$ cat src/rtl/latch_write_scheduler_pkg.sv
// Shared definitions for the latch write scheduler: FSM state encoding and
// default parameter values.
package latch_write_scheduler_pkg;

  typedef enum logic [1:0] {
    IDLE  = 2'd0,
    SETUP = 2'd1,
    OPEN  = 2'd2,
    HOLD  = 2'd3
  } state_t;

  localparam int DEF_WIDTH       = 8;
  localparam int DEF_N_REQ       = 4;
  localparam int DEF_OPEN_CYCLES = 2;
  localparam int DEF_HOLD_CYCLES = 1;

endpackage

$ cat src/rtl/rr_arbiter_4.sv
// Combinational 4-way round-robin picker: selects the first set req bit at or
// after ptr, wrapping 3 -> 0.
module rr_arbiter_4 (
  input  logic [3:0] req,
  input  logic [1:0] ptr,
  output logic [3:0] sel,
  output logic [1:0] idx,
  output logic       any
);

  always_comb begin
    idx = ptr;
    any = 1'b0;
    // Scan from farthest to nearest so the candidate closest to ptr wins.
    for (int k = 3; k >= 0; k--) begin
      if (req[ptr + 2'(k)]) begin
        idx = ptr + 2'(k);
        any = 1'b1;
      end
    end
    sel = any ? (4'b0001 << idx) : 4'b0000;
  end

endmodule

$ cat src/rtl/latch_write_scheduler.sv
// Sequences writes from N_REQ requesters into one shared level-sensitive latch
// bank as SETUP / OPEN / HOLD so the enable never opens while d moves.
module latch_write_scheduler
  import latch_write_scheduler_pkg::*;
#(
  parameter int WIDTH       = DEF_WIDTH,
  parameter int N_REQ       = DEF_N_REQ,
  parameter int OPEN_CYCLES = DEF_OPEN_CYCLES,
  parameter int HOLD_CYCLES = DEF_HOLD_CYCLES
) (
  input  logic                   clk,
  input  logic                   rst,
  input  logic [N_REQ-1:0]       req,
  input  logic [N_REQ*WIDTH-1:0] wdata,
  output logic [N_REQ-1:0]       gnt,
  output logic [N_REQ-1:0]       done,
  output logic                   busy,
  output logic [WIDTH-1:0]       latch_d,
  output logic                   latch_en
);

  localparam int CNT_MAX = (OPEN_CYCLES > HOLD_CYCLES) ? OPEN_CYCLES : HOLD_CYCLES;
  localparam int CNT_W   = (CNT_MAX > 1) ? $clog2(CNT_MAX) : 1;

  state_t             state, state_n;
  logic [CNT_W-1:0]   cnt, cnt_n;
  logic [1:0]         ptr, ptr_n;
  logic [N_REQ-1:0]   gnt_n, done_n;
  logic [WIDTH-1:0]   latch_d_n;
  logic               latch_en_n;

  logic [3:0]         arb_sel;
  logic [1:0]         arb_idx;
  logic               arb_any;

  rr_arbiter_4 u_arb (
    .req (req),
    .ptr (ptr),
    .sel (arb_sel),
    .idx (arb_idx),
    .any (arb_any)
  );

  // NOTE: sequential state uses non-blocking (<=) so every register samples
  // the pre-edge values, independent of statement order.
  always_ff @(posedge clk) begin
    if (rst) begin
      state    <= IDLE;
      cnt      <= '0;
      ptr      <= '0;
      gnt      <= '0;
      done     <= '0;
      latch_d  <= '0;
      latch_en <= 1'b0;
    end else begin
      state    <= state_n;
      cnt      <= cnt_n;
      ptr      <= ptr_n;
      gnt      <= gnt_n;
      done     <= done_n;
      latch_d  <= latch_d_n;
      latch_en <= latch_en_n;
    end
  end

  // NOTE: each combinational output gets a default first so no path leaves
  // it unassigned, which would otherwise infer a latch.
  always_comb begin
    state_n = state;
    unique case (state)
      IDLE:  if (arb_any) state_n = SETUP;
      SETUP: state_n = OPEN;
      OPEN:  if (cnt == '0) state_n = HOLD;
      HOLD:  if (cnt == '0) state_n = IDLE;
      default: state_n = IDLE;
    endcase
  end

  // Next values of the registered outputs; latch_d moves only when leaving
  // IDLE and latch_en only on SETUP->OPEN and OPEN->HOLD, so they never
  // change on the same edge.
  always_comb begin
    cnt_n      = cnt;
    ptr_n      = ptr;
    gnt_n      = gnt;
    done_n     = '0;
    latch_d_n  = latch_d;
    latch_en_n = latch_en;
    unique case (state)
      IDLE: begin
        if (arb_any) begin
          gnt_n     = arb_sel;
          latch_d_n = wdata[int'(arb_idx)*WIDTH +: WIDTH];
          ptr_n     = arb_idx + 2'd1;
        end
      end
      SETUP: begin
        latch_en_n = 1'b1;
        cnt_n      = CNT_W'(OPEN_CYCLES - 1);
      end
      OPEN: begin
        if (cnt == '0) begin
          latch_en_n = 1'b0;
          cnt_n      = CNT_W'(HOLD_CYCLES - 1);
          if (HOLD_CYCLES == 1) done_n = gnt;
        end else begin
          cnt_n = cnt - 1'b1;
        end
      end
      HOLD: begin
        if (cnt == '0) begin
          gnt_n = '0;
        end else begin
          cnt_n = cnt - 1'b1;
          if (cnt == CNT_W'(1)) done_n = gnt;
        end
      end
      default: begin
        gnt_n      = '0;
        latch_en_n = 1'b0;
      end
    endcase
  end

  assign busy = (state != IDLE);

endmodule

$ cat config.mk
export PLATFORM = asap7
export DESIGN_NAME = latch_write_scheduler
export DESIGN_NICKNAME = d
export VERILOG_FILES = /design/src/rtl/latch_write_scheduler_pkg.sv /design/src/rtl/rr_arbiter_4.sv /design/src/rtl/latch_write_scheduler.sv
export SDC_FILE = /design/constraint.sdc
export NUM_CORES = 1
export LEC_CHECK = 0
export BUFFER_PORTS_ARGS = -buffer_cell BUFx2_ASAP7_75t_R
export CORE_UTILIZATION = 40
export CORNER = TC
export CTS_CLUSTER_SIZE = 12
export DETAILED_ROUTE_END_ITERATION = 8
export GPL_TIMING_DRIVEN = 1
export PLACE_DENSITY = 0.66
export SYNTH_ARGS = -nofsm -noshare
export SYNTH_HDL_FRONTEND = slang
export SYNTH_HIERARCHICAL = 1
export SYNTH_MINIMUM_KEEP_SIZE = 0
export SYNTH_SLANG_ARGS = --single-unit
$ cat constraint.sdc
# times in ps, capacitances in fF
create_clock -name clk -period 505 [get_ports clk]
set_input_delay 25.25 -clock clk [delete_from_list [all_inputs] [get_ports clk]]
set_output_delay 25.25 -clock clk [all_outputs]
set_load 5 [all_outputs]
==> summary.md, run 1 <==
| Metric | Value |
|---|---|
| Dpl hpwl | `308 um` |
| Worst EP required | `543 ps` |
| Synthesized area | `21.7 um2` |
| Crit-path max FO | `34` |
| I/O pins | `56` |
| Worst-path clk slew | `41 ps` |
| Max Slew Vio Count | `0` |
| Status | `complete, no violations` |
| Setup Buffers After CTS | `0` |
| Avg Synthesized Cell Area | `0.112 um2` |
| Routed Antenna Nets | `0` |
| CP startpoint kind | `register` |
| Synth Register Bits | `22` |
| Die X | `9.37 um` |
| Static leakage | `0.0204 uW` |
| Clk_skew | `4.09 ps` |
| Layout area overhead | `20.3%` |
| Relative slew slack | `55.3%` |
| Max Clock Freq | `2.77 GHz` |
| FP Rows | `26` |
| Busiest grt layer | `M2` |
| Worst setup EP type | `register` |
| M2 Track Usage GR | `11.3%` |
| Bufs on Longest Clock Path | `2` |
| Port-buffer cells | `55` |
| Fin crit share | `71.6%` |
| Sw Share | `38.4%` |
| TritonCTS Sinks | `22` |
| Overflow after GRT | `0` |
| Reg-to-Reg Start | `ptr[0]$_SDFFE_PP0P_` |
| Diode count | `0` |
| Comb pwr share | `48.2%` |
| Post-synth top flop | `DFFHQNx1` |
| Max cap viols | `0` |
| Core Box Area | `51.2 um2` |
| WL per Instance | `1.33 um` |
| Violation count after the first detailed-route iteration | `8` |
| Drt pass-1 iters | `2` |
| Total number of vias | `1636` |
| Grt M4 use | `3.66%` |
| Clock share of power | `13.3%` |
| Sum of negative setup slack | `0 ps` |
| First-pass GRT wire length | `640 um` |
| Pre-CTS setup slack | `152 ps` |
| RD Place Congestion | `0.490` |
| Min-Delay Path Depth | `3` |
| Die Ht | `9.37 um` |
| Synth Instances | `194` |
| Placed insts | `289` |
| Hold path endpoint | `state[0]$_SDFFE_PP0P_` |
| Crit Reg-Reg Endpoint | `latch_d[6]$_SDFFE_PP0P_` |
| Critical Path AT | `399 ps` |
| Tot GR Track Use | `5.69%` |
| Fin util | `51.1%` |
| Pin count of the biggest net entering global routing | `35` |
| Setup Viol. Count Final | `0` |
| Synth area leader | `DFFHQNx1` |
| Kind of critical path | `register to register` |
| RSZ-0062 raised after global routing | `false` |
| Root buf cell | `BUFx2` |
| Seq/Total Area, Yosys | `29.5%` |
| Synth async-reset ratio | `0%` |
| Non-Filler Instances | `294` |
| Unique masters post-synth | `28` |
| Nets@finish | `281` |
| Power consumption | `180 uW` |
| Vias in the first global route | `1519` |
| Final Hold Fails | `0` |
| R2R cell count | `8` |
| P_sw | `69.2 uW` |
| Flop2flop setup slack | `143 ps` |
| Remaining routing DRC violations | `0` |
| Ratio of cells with drive above 1 in the final layout | `41.3%` |
| GRT M3 Usage | `9.76%` |
| Starting Density | `42.4%` |
| Pwr dens | `6900 mW/mm2` |
| Pint | `111 uW` |
| Max IR drop VDD | `1.27 mV` |
| TritonCTS clock tree | `built` |
| Top area cells in the synthesized netlist | `DFFHQNx1, NAND2x1, OA211x2` |
| Htree depth | `1` |
| Vias per cell | `5.56` |
| Hold_sp | `rst` |
| Worst skew pair latency | `49 ps` |
| FILL cells | `311` |
| Worst min path class | `input port to register` |
| Min Clock Period, post-route | `362 ps` |
| Yosys warns | `33` |
| Num CTS Buffers | `3` |
| Synth Net Count | `232` |
| Sequential share of power | `38.6%` |
| Actual slew at the worst max-slew pin | `143 ps` |
| Final worst slack | `143 ps` |
| DRT Wirelength | `390 um` |
| Die footprint | `87.8 um2` |
| Post-synth top area share | `29.5%` |
[logic make-up after synthesis]
group | count (synthesis) | share of synthesized area [%]
and+or+nand+nor | 65 | 27.1
buffers and inverters | 58 | 16.3
AOI/OAI and AO/OA | 47 | 25.6
DFF | 22 | 29.5
xor gates and xnor gates | 2 | 1.48
[what timing repair did]
item                      CTS  global route
hold buffers                1             0
hold endpoints to repair    1             0
gates resized for setup     0             0
[routing by layer]
layer  wire length [um]  part of all wire [%]  vias to the layer above
M1                    -                     -                      729
M2                  152                    39                      808
M3                  163                    42                       78
M4                   49                    13                       21
M5                   25                   6.4                        0
M6                    0                     0                        0
M7                    0                     0                        -
[synth_stat cells, drive strengths merged (5+ instances only)]
| master | count |
|---|---|
| OR3 | 21 |
| NAND2 | 29 |
| AO21 | 6 |
| DFFHQN | 22 |
| AND2 | 5 |
| OA21 | 7 |
| INV | 46 |
| NOR2 | 6 |
| AO22 | 5 |
| BUF | 12 |
| OA211 | 20 |
[sequential cells by signal, indices dropped and copies added, names as in the netlist]
signal    cells
ptr           2
done          4
latch_en      1
gnt           4
cnt           1
state         2
latch_d       8
[critical path: stages (launching register included)]
cell and delay [ps]:
DFFHQNx1 56, INVx1 42, AO21x1 28, OA21x2 21, OA222x2 89, NAND2x1 16
OA211x2 40, OR3x1 35, NAND2x2 14
[final cells by class]
type / count / area (um2) / area share, %
multi-input combinational: 114 / 11.8 / 45.0
clock inverter: 1 / 0.0729 / 0.279
timing repair buffer: 56 / 4.08 / 15.6
sequential: 22 / 6.42 / 24.5
clock buffer: 3 / 0.219 / 0.837
inverter: 46 / 2.07 / 7.92
tap: 52 / 1.52 / 5.80
[per-stage QoR]
stage / instance area [um2] / hold WS, ps
finish: 26.1 / 16.2
global route: 26.1 / 15.9
CTS: 26.1 / 15.6
detailed placement: 25.8 / 53.8
global placement: 25.8 / 53.4
floorplan: 21.7 / 46.3
[cells in the final DEF (no fill, tap or decap), types with 2 or more instances in the layout]
cell	netlist	routed
AO22x1	5	5
DFFHQNx1	22	22
AOI21x1	2	2
BUFx2	3	59
INVx1	45	45
AND3x1	2	2
AO21x1	6	6
AND2x2	5	5
NAND2x2	2	2
NOR2x1	6	6
OA211x2	20	20
OR3x1	21	21
AO32x1	2	2
NAND2x1	27	27
OA21x2	7	7
[power groups by stage]
stage	logic [uW]	clock network (uW)	registers, uW
3_3_place_gp	87.1	0	72.1
3_5_place_dp	87.4	0	72.2
4_1_cts	87.7	24.3	69.7
2_1_floorplan	83.0	0	69.8
5_1_grt	91.4	25.8	70.2
6_report	86.9	23.9	69.6
[how the worst max path moves through the flow]
stage | start | slack [ps] | endpoint
after detailed placement | ptr[0]$_SDFFE_PP0P_ | 152 | latch_d[6]$_SDFFE_PP0P_
after global routing | ptr[0]$_SDFFE_PP0P_ | 133 | latch_d[6]$_SDFFE_PP0P_
after floorplan | ptr[0]$_SDFFE_PP0P_ | 197 | latch_d[6]$_SDFFE_PP0P_
final | ptr[0]$_SDFFE_PP0P_ | 143 | latch_d[6]$_SDFFE_PP0P_
after global placement | ptr[0]$_SDFFE_PP0P_ | 153 | latch_d[6]$_SDFFE_PP0P_
after CTS | ptr[0]$_SDFFE_PP0P_ | 146 | latch_d[6]$_SDFFE_PP0P_
No activity file was read; power rests on OpenSTA's default activity.
==> run 2: changes to the inputs <==
Settings changed: PLACE_DENSITY 0.66 to 0.69.
Clock period 505 ps to 310 ps, I/O delays scaled along.
==> summary.md, run 2 (synthesized netlist as in run 1, its figures left out) <==
| Metric | Value |
|---|---|
| Most frequent cells in the layout | `BUFx2, INVx1, NAND2x1` |
| Multi-input gate area | `11.8 um2 (+0.12%)` |
| Layout area overhead | `27.2%` |
| Root buf cell | `BUFx2` |
| TritonCTS clock tree | `built` |
| Max incr delay on CP | `60 ps (-28 ps)` |
| Top Registers | `latch_d: 8 flops, done: 4 flops, gnt: 4 flops` |
| FP Rows | `26 (unchanged)` |
| Commonest non-fill, non-tap cell in the layout | `BUFx2` |
| Dpl hpwl | `334 um (+8.5%)` |
| Diode count | `0 (unchanged)` |
| Fin crit share | `98.3% (+27 points)` |
| Nets@finish | `296 (+5.3%)` |
| Routed Antenna Nets | `0 (unchanged)` |
| Total number of vias | `1736 (+6.1%)` |
| Fin util | `54.0% (+2.9 points)` |
| Relative slew slack | `72.0% (+17 points)` |
| Final Hold Fails | `0 (unchanged)` |
| Violation count after the first detailed-route iteration | `39 (+31)` |
| RD Place Congestion | `0.490 (+0.10%)` |
| Vias in the first global route | `1729 (+14%)` |
| Overflow after GRT | `0 (unchanged)` |
| Vias per cell | `5.62 (+0.96%)` |
| Clk_skew | `5.35 ps (+1.26 ps)` |
| Pin count of the biggest net entering global routing | `16 (-54%)` |
| Most frequent CP cell | `NAND2x1` |
| Worst setup EP type | `register` |
| Top cell family by delay on the critical path | `compound AO/OA/AOI/OAI gates` |
| RSZ-0062 raised after global routing | `true` |
| Setup Viol. Count Final | `0 (unchanged)` |
| Max Clock Freq | `3.28 GHz (+19%)` |
| Htree depth | `1 (unchanged)` |
| Min Clock Period, post-route | `305 ps (-56.8 ps)` |
| Max reg flops | `8 (unchanged)` |
| Die Ht | `9.37 um (unchanged)` |
| Crit path max-delay cell type | `DFFHQNx1` |
| Static leakage | `0.0225 uW (+10%)` |
| FILL cells | `301 (-3.2%)` |
| Sum of negative setup slack | `0 ps (unchanged)` |
| Actual slew at the worst max-slew pin | `89.5 ps (-53.5 ps)` |
| Critical Path AT | `341 ps (-58 ps)` |
| CP startpoint kind | `register` |
| Max cap viols | `0 (unchanged)` |
| Final worst slack | `5.28 ps (-138 ps)` |
| Non-Filler Instances | `309 (+5.1%)` |
| Ratio of cells with drive above 1 in the final layout | `45.5% (+4.2 points)` |
| Die footprint | `87.8 um2 (unchanged)` |
| Max IR drop VDD | `2.19 mV (+73%)` |
| Tot GR Track Use | `5.92% (+0.23 points)` |
| Worst EP required | `346 ps (-196 ps)` |
| M3 WL | `188 um (+15%)` |
| Die X | `9.37 um (unchanged)` |
| Buf/Inv on CP | `2 (+1)` |
| Status | `complete, no violations` |
| Pre-CTS setup slack | `-6.24 ps (-158 ps)` |
| Detail Route M4 WL | `35 um (-29%)` |
| TritonCTS Sinks | `22 (unchanged)` |
| DRT Wirelength | `407 um (+4.4%)` |
| Crit-path cells | `INVx2 -> AO21x1 -> OA21x2 -> OA222x2 -> BUFx6f -> NAND2x1 -> OA211x2 -> OR3x1 -> NAND2x1` |
| First-pass GRT wire length | `691 um (+8.0%)` |
| I/O pins | `56 (unchanged)` |
| Flop2flop setup slack | `5 ps (-138 ps)` |
| Most flop-heavy register | `latch_d` |
| Kind of critical path | `register to register` |
| Worst min path class | `input port to register` |
| Pwr dens | `11300 mW/mm2 (+64%)` |
| Num CTS Buffers | `3 (unchanged)` |
| Core Box Area | `51.2 um2 (unchanged)` |
| Crit-path max FO | `12 (-65%)` |
| Fin Hold WS | `4.84 ps (-11.4 ps)` |
| Routed length on M2 | `157 um (+3.3%)` |
| Max Slew Vio Count | `0 (unchanged)` |
| Drt pass-1 iters | `3 (+1)` |
| Placed insts | `300 (+3.8%)` |
| Bufs on Longest Clock Path | `2 (unchanged)` |
| Starting Density | `42.4% (unchanged)` |
| Port-buffer cells | `55 (unchanged)` |
| Remaining routing DRC violations | `0 (unchanged)` |
| WL per Instance | `1.32 um (-0.71%)` |
| Worst skew pair latency | `49 ps (about the same)` |
| Worst-path clk slew | `41 ps (about the same)` |
| Register area | `6.42 um2 (unchanged)` |
run 2: cell types whose count changed in the layout (fill, tap and decap cells not counted):
cell / change
AO32x2: +1
INVx1: -1
AO32x1: -1
BUFx6f: +3
BUFx3: +11
BUFx2: +1
INVx2: +1
run 2: worst register-to-register path, stage delays in order, from the launching register on:
cell and delay (ps):
DFFHQNx1 60, INVx2 23, AO21x1 22, OA21x2 21
OA222x2 44, BUFx6f 28, NAND2x1 12, OA211x2 34
OR3x1 32, NAND2x1 14
run 2: layout make-up:
class	count	share of cell area [%]
clock buffer	3	0.791
clock inverter	1	0.264
inverter	46	7.54
multi-input combinational	114	42.6
sequential	22	23.2
tap	52	5.49
timing repair buffer	71	20.1
run 2: per-layer routing:
metal	GRT usage, %	vias up	part of all wire, %
M7	0	-	0
M6	0	0	0
M5	3.23	0	6.4
M4	2.25	29	8.6
M3	11.0	80	46
M2	12.6	868	39
M1	-	759	-
run 2: worst paths after layout:
kind / start / to / cells after the start
max reg2reg: ptr[0]$_SDFFE_PP0P_ / latch_d[3]$_SDFFE_PP0P_ / 9
max: ptr[0]$_SDFFE_PP0P_ / latch_d[3]$_SDFFE_PP0P_ / 9
min reg2reg: gnt[0]$_SDFFE_PP0P_ / done[0]$_SDFF_PP0_ / 1
min: rst / state[0]$_SDFFE_PP0P_ / 3
run 2: metrics by stage:
step,total power (uW),cell area [um2]
after global placement,274,26.9
after global routing,325,27.6
after detailed placement,275,26.9
after CTS,311,27.3
after floorplan,249,21.7
final,313,27.6
run 2: where the power goes:
group          internal [uW]  switching (uW)  total, uW
clock network           11.4            26.9       38.3
registers                104            6.90        111
logic                   81.1            83.2        164
run 2: timing repair:
action	CTS	global route
gates resized for setup	2	0
gates cloned	0	1
pin swaps	0	2
setup buffers	0	3
hold endpoints to repair	1	0
endpoints found under the setup margin	8	3
hold buffers	1	0
==> run 3: changes to the inputs <==
Settings changed: PLACE_DENSITY 0.69 to 0.71.
==> summary.md, run 3 (synthesized netlist as in run 1, its figures left out) <==
| Metric | Value |
|---|---|
| RD Place Congestion | `0.495 (+0.98%)` |
| Vias in the first global route | `1642 (-5.0%)` |
| Crit-path max FO | `16 (+4)` |
| Static leakage | `0.0221 uW (-1.5%)` |
| Worst EP required | `345 ps (-2 ps)` |
| Max reg flops | `8 (unchanged)` |
| WL per Instance | `1.31 um (-0.18%)` |
| Fin util | `53.4% (-0.63 points)` |
| Root buf cell | `BUFx2` |
| Detail Route M4 WL | `39 um (+11%)` |
| Crit path max-delay cell type | `DFFHQNx1` |
| Starting Density | `42.4% (unchanged)` |
| Most flop-heavy register | `latch_d` |
| Port-buffer cells | `55 (unchanged)` |
| DRT Wirelength | `401 um (-1.5%)` |
| Layout area overhead | `25.8%` |
| CP startpoint kind | `register` |
| Core Box Area | `51.2 um2 (unchanged)` |
| Top Registers | `latch_d: 8 flops, done: 4 flops, gnt: 4 flops` |
| Power consumption | `305 uW (-2.6%)` |
| Remaining routing DRC violations | `0 (unchanged)` |
| Routed Antenna Nets | `0 (unchanged)` |
| Uppermost layer routed | `M5` |
| Worst-path clk slew | `36 ps (-5 ps)` |
| Die footprint | `87.8 um2 (unchanged)` |
| Worst min path class | `input port to register` |
| Tot GR Track Use | `5.66% (-0.27 points)` |
| Setup Viol. Count Final | `0 (unchanged)` |
| Status | `complete, no violations` |
| Die X | `9.37 um (unchanged)` |
| Kind of critical path | `register to register` |
| Diode count | `0 (unchanged)` |
| Max cap viols | `0 (unchanged)` |
| Hold path endpoint | `state[0]$_SDFFE_PP0P_` |
| Overflow after GRT | `0 (unchanged)` |
| Nets@finish | `293 (-1.0%)` |
| Fin Hold WS | `8.38 ps (+3.54 ps)` |
| Flop2flop setup slack | `10 ps (+5 ps)` |
| Num CTS Buffers | `3 (unchanged)` |
| Hold_sp | `rst` |
| Bufs on Longest Clock Path | `2 (unchanged)` |
| M3 WL | `176 um (-6.4%)` |
| Reg-to-Reg Start | `ptr[0]$_SDFFE_PP0P_` |
| Most frequent CP cell | `NAND2x1` |
| Dpl hpwl | `337 um (+1.0%)` |
| Htree depth | `1 (unchanged)` |
| R2R cell count | `9 (unchanged)` |
| Min-Delay Path Depth | `3 (unchanged)` |
| Die Ht | `9.37 um (unchanged)` |
| Setup Buffers After CTS | `0 (unchanged)` |
| Crit Reg-Reg Endpoint | `latch_d[3]$_SDFFE_PP0P_` |
| Relative slew slack | `64.2% (-7.9 points)` |
| Pwr dens | `11200 mW/mm2 (-1.4%)` |
| Crit-path cells | `INVx2 -> AO21x1 -> OA21x2 -> OA222x2 -> BUFx6f -> NAND2x1 -> OA211x2 -> OR3x1 -> NAND2x1` |
| FP Rows | `26 (unchanged)` |
| Critical Path AT | `334 ps (-7 ps)` |
| Max incr delay on CP | `59 ps (about the same)` |
| Max Clock Freq | `3.34 GHz (+1.7%)` |
| Max IR drop VDD | `2.62 mV (+19%)` |
| Violation count after the first detailed-route iteration | `20 (-49%)` |
| Clk_skew | `4.00 ps (-1.35 ps)` |
| Worst setup EP type | `register` |
| Actual slew at the worst max-slew pin | `115 ps (+25.2 ps)` |
| Most frequent cells in the layout | `BUFx2, INVx1, NAND2x1` |
| TritonCTS clock tree | `built` |
| RSZ-0062 raised after global routing | `false` |
| Buf/Inv on CP | `2 (unchanged)` |
| Pin count of the biggest net entering global routing | `17 (+1)` |
| Drt pass-1 iters | `2 (-1)` |
| Max Slew Vio Count | `0 (unchanged)` |
| Placed insts | `301 (+0.33%)` |
| Min Clock Period, post-route | `300 ps (-5.18 ps)` |
| First-pass GRT wire length | `656 um (-5.1%)` |
| Worst skew pair latency | `47 ps (-3 ps)` |
| Total number of vias | `1706 (-1.7%)` |
| Final Hold Fails | `0 (unchanged)` |
| Routed length on M2 | `157 um (unchanged)` |
| TritonCTS Sinks | `22 (unchanged)` |
| Fin crit share | `96.6% (-1.7 points)` |
| Ratio of cells with drive above 1 in the final layout | `44.7% (-0.86 points)` |
| Commonest non-fill, non-tap cell in the layout | `BUFx2` |
| Non-Filler Instances | `305 (-1.3%)` |
| I/O pins | `56 (unchanged)` |
| Vias per cell | `5.59 (-0.44%)` |
| Top cell family by delay on the critical path | `compound AO/OA/AOI/OAI gates` |
## run 3: how the worst max path moves through the flow
stage	start	slack, ps	cells after the start	to
global placement	ptr[0]$_SDFFE_PP0P_	-0.1	8	latch_d[6]$_SDFFE_PP0P_
global route	ptr[0]$_SDFFE_PP0P_	2	9	latch_d[3]$_SDFFE_PP0P_
floorplan	ptr[0]$_SDFFE_PP0P_	2	11	latch_d[6]$_SDFFE_PP0P_
finish	ptr[0]$_SDFFE_PP0P_	10	9	latch_d[3]$_SDFFE_PP0P_
CTS	ptr[0]$_SDFFE_PP0P_	10	9	latch_d[3]$_SDFFE_PP0P_
detailed placement	ptr[0]$_SDFFE_PP0P_	-4	8	latch_d[6]$_SDFFE_PP0P_
## run 3: layout make-up
type	count	area, um2
inverter	46	2.08
timing repair buffer	68	5.31
tap	52	1.52
multi-input combinational	114	11.8
clock buffer	3	0.219
sequential	22	6.42
fill	301	23.9
## run 3: routing by layer
metal  GRT usage, %  vias to the layer above
M3             10.3                       78
M4             2.77                       30
M5             3.43                        0
M2             11.5                      846
M7                0                        -
M1                -                      752
M6                0                        0
## run 3: report_power, final
group          switching, uW  internal, uW
sequential              6.96           104
combinational           81.8          78.4
clock                   24.0          10.2
total                    113           192
## run 3: worst register-to-register path, stage by stage, from the launching register on
cell and delay [ps]:
DFFHQNx1 59, INVx2 23, AO21x1 22, OA21x2 21, OA222x2 40, BUFx6f 28, NAND2x1 13, OA211x2 34
OR3x1 33, NAND2x1 14
## run 3: per-stage QoR
stage	cell area [um2]	TNS, ps	worst slack, ps
final	27.3	0	10.5
after global routing	27.3	0	1.56
after global placement	27.0	-0.111	-0.111
after floorplan	21.7	0	2.37
after CTS	27.3	0	9.78
after detailed placement	27.0	-18.8	-4.12
## run 3: what timing repair did
item,CTS,global route
hold endpoints to repair,1,0
gates resized for setup,2,0
setup endpoints to repair,8,0
hold buffers,1,0
